===== src/rtl/updown_counter_mod.sv =====
// Parametrised up/down event counter with enable prescaler, synchronous load,
// programmable modulo and a one-shot mode that halts at the terminal value.
module updown_counter_mod #(
    parameter int WIDTH    = 8,
    parameter int MAX_VAL  = 255,
    parameter int PRESCALE = 1
) (
    input  logic             clk,
    input  logic             reset,
    input  logic             en,
    input  logic             up,
    input  logic             one_shot,
    input  logic             load,
    input  logic [WIDTH-1:0] load_val,
    output logic [WIDTH-1:0] qout,
    output logic             tc,
    output logic             done
);

    localparam int               PW       = (PRESCALE > 1) ? $clog2(PRESCALE) : 1;
    localparam logic [PW-1:0]    PRE_LAST = PW'(PRESCALE - 1);
    localparam logic [WIDTH-1:0] MAXV     = WIDTH'(MAX_VAL);

    localparam logic [0:0] ST_RUN  = 1'b0;
    localparam logic [0:0] ST_HALT = 1'b1;

    logic [0:0]    state;
    logic [PW-1:0] pre_cnt;
    logic          tick;
    logic          at_term;

    assign tick    = en && (pre_cnt == PRE_LAST);
    // Terminal value depends on the direction in force at the tick.
    assign at_term = up ? (qout == MAXV) : (qout == '0);

    always_ff @(posedge clk) begin
        if (reset) begin
            qout    <= '0;
            tc      <= 1'b0;
            done    <= 1'b0;
            pre_cnt <= '0;
            state   <= ST_RUN;
        end else if (load) begin
            qout    <= (load_val > MAXV) ? MAXV : load_val;
            tc      <= 1'b0;
            done    <= 1'b0;
            pre_cnt <= '0;
            state   <= ST_RUN;
        end else begin
            tc <= 1'b0;
            if (en) begin
                pre_cnt <= tick ? '0 : pre_cnt + PW'(1);
            end
            if (tick && (state == ST_RUN)) begin
                if (at_term) begin
                    tc <= 1'b1;
                    if (one_shot) begin
                        done  <= 1'b1;
                        state <= ST_HALT;
                    end else begin
                        qout <= up ? '0 : MAXV;
                    end
                end else begin
                    qout <= up ? qout + WIDTH'(1) : qout - WIDTH'(1);
                end
            end
        end
    end

endmodule


===== config.mk =====
export PLATFORM = ihp-sg13g2
export DESIGN_NAME = updown_counter_mod
export DESIGN_NICKNAME = d
export VERILOG_FILES = /design/src/rtl/updown_counter_mod.sv
export SDC_FILE = /design/constraint.sdc
export NUM_CORES = 1
export LEC_CHECK = 0
export ABC_AREA = 0
export BUFFER_PORTS_ARGS = -buffer_cell sg13g2_buf_4
export CAP_MARGIN = 25
export CORE_AREA = 30 30 93 96
export DETAILED_ROUTE_END_ITERATION = 8
export DIE_AREA = 0 0 123 126
export SLEW_MARGIN = 20
export SYNTH_ARGS = -nofsm -noshare
export SYNTH_HDL_FRONTEND = slang
export SYNTH_SLANG_ARGS = --single-unit

===== constraint.sdc =====
create_clock -name clk -period 1.5 [get_ports clk]
set_input_delay 0.3 -clock clk [delete_from_list [all_inputs] [get_ports clk]]
set_output_delay 0.3 -clock clk [all_outputs]
set_load 0.03 [all_outputs]

* Word level (Yosys, flattened, before mapping)
Cells that the tools add are included.
Cells by class: $add $sub $neg 3, bitwise operators 3, order comparisons 0, reduce and logical (&&, ||, !) cells 8, $mul 0, muxes and demuxes 9, shift operators 0, div/mod/pow operators 0, eq/ne operators 2
Operator list (number):
- 2-to-1 mux 8 bit | 6
- adder 8 x 1 -> 8 bit, second input constant | 1
- equality test 8 bit, second input constant | 1
- zero test 8 bit | 1
- subtractor 8 x 1 -> 8 bit, second input constant | 1
- 2-to-1 mux 1 bit | 3
- inequality test 3 bit, second input constant | 1
- inverter 1 bit | 3
- AND reduction 3 bit | 1
- OR reduction 3 bit | 1
- logical AND 1 bit | 2
- AND reduction 2 bit | 1
- nonzero test 2 bit | 1
- OR reduction 2 bit | 1
- adder 1 bit, second input constant | 1
Word-level totals: bits in latches 0, ROM bits 0, output and inout port bits 10, memories kept 0, bits in registers 11, input bits 14, logic and storage cells 29, bits in writable memories 0

* Depth between registers and ports, before layout
Gate-level depths: netlist of run 1.
word-level depth 5, mapped depth 6, depth with buffers taken out 5

* Worst setup path before layout of run 1
Ideal clock, no wire load.
path type register -> register, from reg qout[0], to reg qout[3], required time 1.376 ns, library setup time 0.124 ns, path buffers 1, arrival 1.108 ns, stages on the path, launching flop included 7, clock period less this slack 1.231 ns, slack 0.269 ns, cell sequence dfrbpq_1 > buf_8 > or4_1 > nor4_2 > nor4_1 > xnor2_1 > a21oi_1
On the way: word-level cells in the longest chain between the ends 5, elaborated cells on any way between the ends 11, those cells by class 2 x add/sub; 2 x eq/ne; 5 x mux; 2 x reduce/logical
Ends and longest elaborated chain:
- from (decl) | RTL line 15 | output logic [WIDTH-1:0] qout,
- from (signal assigned) | RTL line 44 | qout <= (load_val > MAXV) ? MAXV : load_val;
- from (signal assigned) | RTL line 61 | qout <= up ? '0 : MAXV;
- from (signal assigned) | RTL line 64 | qout <= up ? qout + WIDTH'(1) : qout - WIDTH'(1);
- subtractor 8 x 1 -> 8 bit, or another cell as far along | RTL line 64
- 2-to-1 mux 8 bit / 2-to-1 mux 1 bit (equally long branches) | RTL line 64, 34
- 2-to-1 mux 8 bit | RTL line 55 | if (at_term) begin
- 2-to-1 mux 8 bit | RTL line 54 | if (tick && (state == ST_RUN)) begin
- 2-to-1 mux 8 bit | RTL line 43 | end else if (load) begin
Parallel ways exist; a longest one is shown, timed or not. The select of a mux whose other input is x is not followed. A chain may end at the register's enable or synchronous reset.

* Worst setup path in the final report of run 1
from reg qout[1], to reg qout[2]
The elaborated chain is that of the path after synthesis.

==> run_results.csv, run 1 <==
group,metric,value,unit
timing,holdWs,0.259,ns
pwr,vdd_ir_drop_max,2.49,mV
yosys,yosys_warnings,1,
flow_run,drv_cap,0,
critical_path,crit_type,"reg2reg",
critical_path,path_max_fanout,8,
drt,viasPerCell,5.78,
grt,grt_pass1_wl,4900,um
critical_path,cp.required,1.55,ns
critical_path,rr_startpoint,"qout[1]$_SDFFE_PP0P_",
timing,tightest_slew,0.322,ns
critical_path,r2r-end,"qout[2]$_SDFFE_PP0P_",
final_layout,final_core_util,45.0,%
clock_tree,cts_buffers,3,
timing,fin_skew,0.00481,ns
yosys,yosysTopAreaCell,"dfrbpq_1",
clock_tree,cts_setup_buffers,0,
critical_path,reg2regPathDepth,5,
timing,slew_violations,0,
critical_path,worstSetupEndpoint,"qout[2]$_SDFFE_PP0P_",
critical_path,ff2ff_setup_slack,0.21,ns
placement,place_area,0.00177,mm2
yosys,yosys_register_bits,11,
critical_path,cpPeakStageDelay,0.30,ns
timing,relSlewSlack,87.1,%
final_layout,fin_area,0.00180,mm2
pwr,p_leak,0.147,uW
pwr,pwr-share-comb,19.6,%
pwr,sw_frac_of_total,22.4,%
final_layout,area_growth,30.6,%
yosys,synth.top_cell.area_share,39.0,%
timing,setup_viol,0,
die,die_w,123,um
timing,fmax,0.775,GHz
timing,drv_fanout,0,
pwr,p_switching,150,uW
placement,dp_cells,126,
timing,fin_crit,1.29,ns
drt,antenna_left,0,
yosys,seq_area_frac_synth,39.0,%
die,placementRows,17,
clock_tree,cts_hold_buf,0,
critical_path,cp_slowest_cell,"nor4_2",
yosys,synth_area,0.00138,mm2
clock_tree,cts.sinks,11,
drt,routed-wl-metal3,1160,um
clock_tree,path_clk_slew,0.07,ns
timing,setup_tns,0,ns
min_path,hp-class,"in2reg",
pwr,power_frac_clock,16.1,%
die,die_y,126,um
pwr,p_per_area,370,mW/mm2
critical_path,path_cells,"or4_1 > nor4_2 > nor4_1 > xnor2_1 > a21oi_1",
critical_path,start_kind,"flop",
yosys,avgSynthCellArea,14.8,um2
timing,rsz0062_at_grt,"false",
grt,grtUsageTotal,2.85,%
die,tap_cells,0,
drt,drt_first_iter_violations,60,
timing,fin_crit_sh,86.0,%
die,die_area,0.0155,mm2
grt,grt_overflow_total,0,
drt,route.metal4.wl,65,um
clock_tree,tritoncts,"done",
yosys,postSynthCellCount,93,
final_layout,final_cells,130,
clock_tree,ctsResizeCount,0,
drt,wirelength_metal2,1870,um
yosys,synth.distinct_cells,27,
grt,grt_pass1_vias,731,
die,core_area,0.00401,mm2
critical_path,crit_arrival,1.34,ns
grt,antenna_found_initial,0,
critical_path,worstSetupStartpoint,"qout[1]$_SDFFE_PP0P_",
clock_tree,cts_max_level,1,
final_layout,nets,145,
yosys,synthFlopType,"dfrbpq_1",
drt,vias,751,
pwr,p_int,518,uW
final_layout,drive_gt1_share,23.1,%
placement,portBuffers,23,
status,status,"complete, no violations",
die,pin_count,24,
drt,wl,3100,um
grt,grt_max_degree,9,
drt,drt_pre_antenna_iters,4,
final_layout,antenna-diode-count,0,
critical_path,cp-end-kind,"flop",
die,initial_utilization,34.4,%
yosys,synthTopCellsByArea,"dfrbpq_1, a21oi_1, o21ai_1",
drt,wl_per_cell,23.8,um
clock_tree,clk_path_buf_depth,2,
timing,hold_viol,0,
clock_tree,ctsRootBufferMaster,"buf_2",
pwr,seqPwrFrac,64.3,%
clock_tree,worstSkewPairLatency,0.17,ns
placement,place_congestion,0.497,
drt,drc,0,
placement,hpwlAfterDp,2570,um
==> metal layers <==
| metal | track usage, % | share of wire [%] |
|---|---|---|
| Metal2 | 8.46 | 60 |
| Metal3 | 3.60 | 38 |
| Metal4 | 0 | 2.1 |
| Metal5 | 0 | 0 |
==> layout by cell type (no fill, tap or decap), drive strengths merged, types with 5 or more instances in the layout <==
cell type / instances
xnor2: 6
o21ai: 11
nand2: 6
nor2: 7
nor3: 5
dfrbpq: 11
nor4: 8
buf: 28
a21oi: 12
tiehi: 11
inv: 6
==> stage by stage <==
stage / total power (uW) / setup WS [ns]
after floorplan: 513 / 0.269
after global placement: 565 / 0.149
after detailed placement: 568 / 0.133
after CTS: 674 / 0.194
after global routing: 695 / 0.0563
final: 668 / 0.210
==> flip-flops by register name (all words and copies together), names as in the netlist <==
name,flops
tc,1
qout,8
pre_cnt,1
state,1
==> how the worst min path moves through the flow <==
stage | depth (start not counted) | startpoint | slack (ns) | end
floorplan | 2 | pre_cnt$_SDFFE_PP0P_ | 0.25 | pre_cnt$_SDFFE_PP0P_
global placement | 2 | pre_cnt$_SDFFE_PP0P_ | 0.27 | pre_cnt$_SDFFE_PP0P_
detailed placement | 2 | pre_cnt$_SDFFE_PP0P_ | 0.28 | pre_cnt$_SDFFE_PP0P_
CTS | 2 | en | 0.26 | pre_cnt$_SDFFE_PP0P_
global route | 2 | en | 0.26 | pre_cnt$_SDFFE_PP0P_
finish | 2 | en | 0.26 | pre_cnt$_SDFFE_PP0P_
==> kinds of logic (layout without fill, tap and decap cells) <==
| family | count (synthesis) | after routing | share of synthesized area (%) |
|---|---|---|---|
| DFF | 11 | 11 | 39.0 |
| buffers and inverters | 7 | 34 | 4.21 |
| other | 1 | 11 | 0.526 |
| AOI/OAI and AO/OA | 24 | 24 | 15.9 |
| xor gates and xnor gates | 7 | 7 | 7.36 |
| and+or+nand+nor | 41 | 41 | 30.2 |
| muxes | 2 | 2 | 2.76 |
==> synthesized netlist by cell type (all sizes together), types with 2 or more instances <==
| cell | instances |
|---|---|
| and2 | 3 |
| nor3 | 5 |
| nor4 | 8 |
| mux2 | 2 |
| buf | 2 |
| inv | 5 |
| o21ai | 11 |
| nor2 | 7 |
| and4 | 2 |
| nand3 | 2 |
| dfrbpq | 11 |
| nand2 | 6 |
| or4 | 2 |
| xnor2 | 6 |
| nand4 | 3 |
| a21oi | 12 |
==> power by group through the flow <==
stage	Clock, uW	Sequential (uW)	Combinational [uW]
finish	107	430	131
floorplan	0	450	63.0
global placement	0	437	128
detailed placement	0	438	131
CTS	113	429	132
global route	120	431	143
==> worst max-delay path: cells and delay by family, from the launching register on <==
| family | cells | cell delay (ns) |
|---|---|---|
| compound gates | 1 | 0.08 |
| xor+xnor | 1 | 0.12 |
| flops | 1 | 0.26 |
| simple gates | 3 | 0.72 |
==> area by class of cell <==
type	instances	area (um2)
inverters	5	27.2
multi-input cells	74	777
clock inverters	1	5.44
clock buffers	3	27.2
repair buffers	25	348
fillers	251	2210
tie cells	11	79.8
flip-flops and latches	11	539
Power figures use the tool's default switching activity.
==> run 2, diff against run 1 <==
--- a/config.mk
+++ b/config.mk
@@ -7,10 +7,11 @@
 export LEC_CHECK = 0
 export ABC_AREA = 0
 export BUFFER_PORTS_ARGS = -buffer_cell sg13g2_buf_4
-export CAP_MARGIN = 25
-export CORE_AREA = 30 30 93 96
+export CAP_MARGIN = 20
+export CORE_MARGIN = 30
+export CORE_UTILIZATION = 34
 export DETAILED_ROUTE_END_ITERATION = 8
-export DIE_AREA = 0 0 123 126
+export MAX_ROUTING_LAYER = Metal4
 export SLEW_MARGIN = 20
 export SYNTH_ARGS = -nofsm -noshare
 export SYNTH_HDL_FRONTEND = slang
==> run_results.csv, run 2 (synthesis results as in run 1) <==
group,metric,value,unit
die,initial_utilization,36.0,%
timing,relSlewSlack,85.3,%
clock_tree,cts.sinks,11,
min_path,hold_start,"en",
critical_path,cpPeakStageDelay,0.35,ns
clock_tree,ctsResizeCount,0,
drt,drc,0,
timing,slew_violations,0,
drt,viasPerCell,5.89,
final_layout,antenna-diode-count,0,
critical_path,rr_startpoint,"qout[0]$_SDFFE_PP0P_",
timing,drv_fanout,0,
die,placementRows,16,
status,status,"complete, no violations",
timing,fmax,0.750,GHz
timing,hold_viol,0,
drt,drt_pre_antenna_iters,4,
drt,antenna_left,0,
critical_path,worstSetupStartpoint,"qout[0]$_SDFFE_PP0P_",
pwr,vdd_ir_drop_max,2.44,mV
critical_path,path_common_cell,"nor4_1",
placement,hpwlAfterDp,2730,um
final_layout,nets,146,
clock_tree,ctsRootBufferMaster,"buf_2",
min_path,hp-class,"in2reg",
final_layout,layout_commonest_cell,"buf_4",
final_layout,layout.cells.most_common_list,"buf_4, a21oi_1, o21ai_1, dfrbpq_1, tiehi",
grt,grt_pass1_wl,5100,um
timing,fin_crit,1.33,ns
critical_path,reg2regPathDepth,6,
critical_path,cp-end-kind,"flop",
timing,setup_tns,0,ns
clock_tree,clk_path_buf_depth,2,
critical_path,cp_slowest_cell,"nor4_1",
clock_tree,cts_hold_buf,0,
drt,vias,771,
clock_tree,tritoncts,"done",
placement,place_congestion,0.614,
final_layout,drive_gt1_share,22.9,%
die,tap_cells,0,
grt,grtUsageTotal,4.11,%
clock_tree,cts_max_level,1,
die,die_area,0.0153,mm2
die,die_w,124,um
clock_tree,worstSkewPairLatency,0.17,ns
clock_tree,cts_setup_buffers,0,
clock_tree,path_clk_slew,0.07,ns
flow_run,drv_cap,0,
critical_path,crit_arrival,1.39,ns
placement,portBuffers,23,
timing,fin_crit_sh,88.9,%
grt,antenna_found_initial,0,
timing,tightest_slew,0.368,ns
clock_tree,cts_buffers,3,
critical_path,start_kind,"flop",
pwr,p_leak,0.134,uW
drt,wl_per_cell,24.8,um
min_path,whs_path_depth,2,
critical_path,path_cells,"buf_1 > nor4_1 > a22oi_1 > nor4_1 > xnor2_1 > a21oi_1",
drt,wl,3250,um
grt,grt_pass1_vias,789,
final_layout,area_growth,31.1,%
die,core_area,0.00383,mm2
pwr,p_per_area,370,mW/mm2
grt,grt_max_degree,9,
critical_path,cp.required,1.55,ns
final_layout,final_core_util,47.3,%
timing,setup_viol,0,
die,pin_count,24,
critical_path,crit_type,"reg2reg",
drt,drt_first_iter_violations,51,
grt,grt_overflow_total,0,
critical_path,path_max_fanout,7,
die,die_y,124,um
timing,rsz0062_at_grt,"false",
final_layout,largest_reg_flops,8,
timing,fin_skew,0.000373,ns
final_layout,regMostFlops,"qout",
-- run 2: worst paths after layout --
path | endpoint | slack (ns)
worst max register to register | qout[5]$_SDFFE_PP0P_ | 0.17
worst min register to register | pre_cnt$_SDFFE_PP0P_ | 0.29
worst min-delay path | pre_cnt$_SDFFE_PP0P_ | 0.26
worst max-delay path | qout[5]$_SDFFE_PP0P_ | 0.17
-- run 2: area by class of cell --
| class | instances | area [um2] |
|---|---|---|
| fillers | 241 | 2020 |
| multi-input cells | 74 | 777 |
| flip-flops and latches | 11 | 539 |
| repair buffers | 26 | 356 |
| tie cells | 11 | 79.8 |
| clock buffers | 3 | 27.2 |
| inverters | 5 | 27.2 |
| clock inverters | 1 | 5.44 |
-- run 2: where the power goes --
part	switching (uW)	total, uW	internal [uW]
registers	16.6	430	413
logic	69.4	132	62.9
clock network	66.3	109	42.2
-- run 2: critical path, delay by kind of cell (launching register included) --
family	cells	cell delay, ns
compound gates	2	0.21
xor+xnor	1	0.14
buf+inv	1	0.15
flops	1	0.21
simple gates	2	0.51
-- run 2: stage by stage --
stage	worst slack [ns]	std cells	area [um2]	hold WS (ns)	power [uW]
CTS	0.191	131	1810	0.254	678
global route	0.122	131	1810	0.243	702
finish	0.167	131	1810	0.264	670
floorplan	0.269	103	1450	0.254	513
detailed placement	0.144	127	1780	0.270	570
global placement	0.150	127	1780	0.265	566
-- run 2: routing by layer --
metal | routed length [um] | vias up | global-route usage (%)
Metal5 | 0 | - | -
Metal4 | 104 | 0 | 0
Metal3 | 1240 | 29 | 3.90
Metal2 | 1900 | 327 | 8.50
Metal1 | - | 415 | -
==> run 3, diff against run 2 <==
--- a/config.mk
+++ b/config.mk
@@ -12,6 +12,7 @@
 export CORE_UTILIZATION = 34
 export DETAILED_ROUTE_END_ITERATION = 8
 export MAX_ROUTING_LAYER = Metal4
+export RECOVER_POWER = 50
 export SLEW_MARGIN = 20
 export SYNTH_ARGS = -nofsm -noshare
 export SYNTH_HDL_FRONTEND = slang
==> run_results.csv, run 3 (synthesis results as in run 1) <==
group,metric,value,unit
critical_path,cp_slowest_cell,"nor4_1",
timing,relSlewSlack,84.7,%
final_layout,regArea,539,um2
pwr,vdd_ir_drop_max,2.43,mV
placement,place_area,0.00178,mm2
pwr,p_leak,0.135,uW
final_layout,largest_reg_flops,8,
min_path,hp-class,"in2reg",
drt,vias,772,
critical_path,start_kind,"flop",
final_layout,area_growth,26.4,%
timing,setup_viol,0,
critical_path,cpPeakStageDelay,0.36,ns
drt,wl_per_cell,25.0,um
die,placementRows,16,
clock_tree,ctsRootBufferMaster,"buf_2",
timing,fin_crit,1.35,ns
timing,tightest_slew,0.383,ns
critical_path,path_cells,"buf_1 > nor4_1 > a22oi_1 > nor4_1 > xnor2_1 > a21oi_1",
pwr,p_per_area,378,mW/mm2
timing,fin_skew,0.0000972,ns
clock_tree,cts_max_level,1,
clock_tree,cts_setup_buffers,0,
timing,fmax,0.740,GHz
final_layout,drive_gt1_share,16.0,%
die,tap_cells,0,
clock_tree,cts_buffers,3,
final_layout,fin_area,0.00175,mm2
critical_path,path_max_fanout,7,
clock_tree,clk_path_buf_depth,2,
final_layout,regMostFlops,"qout",
timing,fin_crit_sh,90.1,%
drt,drt_first_iter_violations,55,
placement,portBuffers,23,
final_layout,final_core_util,45.5,%
critical_path,cp.required,1.55,ns
final_layout,layout_commonest_cell,"buf_4",
grt,grt_pass1_vias,789,
clock_tree,ctsResizeCount,0,
placement,hpwlAfterDp,2730,um
placement,place_congestion,0.614,
drt,antenna_left,0,
critical_path,path_common_cell,"nor4_1",
status,status,"complete, no violations",
drt,drt_pre_antenna_iters,4,
grt,grt_max_degree,9,
final_layout,nets,146,
grt,antenna_found_initial,0,
clock_tree,tritoncts,"done",
timing,holdWs,0.265,ns
final_layout,antenna-diode-count,0,
drt,viasPerCell,5.89,
final_layout,multi_input_area,777,um2
die,die_area,0.0153,mm2
clock_tree,worstSkewPairLatency,0.17,ns
critical_path,cp-end-kind,"flop",
clock_tree,cts_hold_buf,0,
die,pin_count,24,
die,die_w,124,um
critical_path,crit_type,"reg2reg",
clock_tree,cts.sinks,11,
critical_path,crit_arrival,1.40,ns
clock_tree,path_clk_slew,0.07,ns
die,initial_utilization,36.0,%
drt,wl,3270,um
timing,setup_tns,0,ns
die,die_y,124,um
grt,grtUsageTotal,4.11,%
timing,rsz0062_at_grt,"false",
timing,slew_violations,0,
grt,grt_pass1_wl,5100,um
timing,drv_fanout,0,
flow_run,drv_cap,0,
drt,drc,0,
die,core_area,0.00383,mm2
grt,grt_overflow_total,0,
final_layout,n_fill_cell,250,
final_layout,layout.cells.most_common_list,"buf_4, a21oi_1, buf_1",
timing,hold_viol,0,
## run 3: changes by cell type in the layout (fill, tap and decap cells not counted)
| cell | delta |
|---|---|
| buf_1 | +9 |
| buf_4 | -9 |
## run 3: metal layers
layer	GRT usage [%]	routed length, um	vias to the layer above
Metal1	-	-	415
Metal4	0	79	0
Metal3	3.90	1250	20
Metal2	8.50	1940	337
Metal5	-	0	-
## run 3: worst max-delay path, delay by kind of cell (launching register included)
kind	cells	cell delay, ns
compound gates	2	0.22
xor+xnor	1	0.14
buf+inv	1	0.15
flops	1	0.21
simple gates	2	0.53
## run 3: path summary, 6_finish.rpt
path	start	endpoint	slack [ns]	depth (start not counted)
setup / recovery	qout[0]$_SDFFE_PP0P_	qout[5]$_SDFFE_PP0P_	0.15	6
hold / removal	en	pre_cnt$_SDFFE_PP0P_	0.26	2
setup reg to reg	qout[0]$_SDFFE_PP0P_	qout[5]$_SDFFE_PP0P_	0.15	6
hold reg to reg	pre_cnt$_SDFFE_PP0P_	pre_cnt$_SDFFE_PP0P_	0.29	2
## run 3: final cells by class
class                           count  area share, %
Multi-Input combinational cell     74           44.5
Sequential cell                    11           30.9
Clock buffer                        3           1.56
Tie cell                           11           4.57
Timing Repair Buffer               26           16.6
Clock inverter                      1          0.312
Inverter                            5           1.56
## run 3: power by group
group          switching, uW  total, uW  internal, uW
Clock                   65.8        108          42.1
Combinational           69.7        123          53.6
Sequential              15.8        429           413
Total                    151        660           509
## run 3: metrics by stage
stage / total power (uW) / std cells / worst slack, ns
CTS: 678 / 131 / 0.191
floorplan: 513 / 103 / 0.269
detailed placement: 570 / 127 / 0.144
global placement: 566 / 127 / 0.150
finish: 660 / 131 / 0.149
global route: 692 / 131 / 0.124
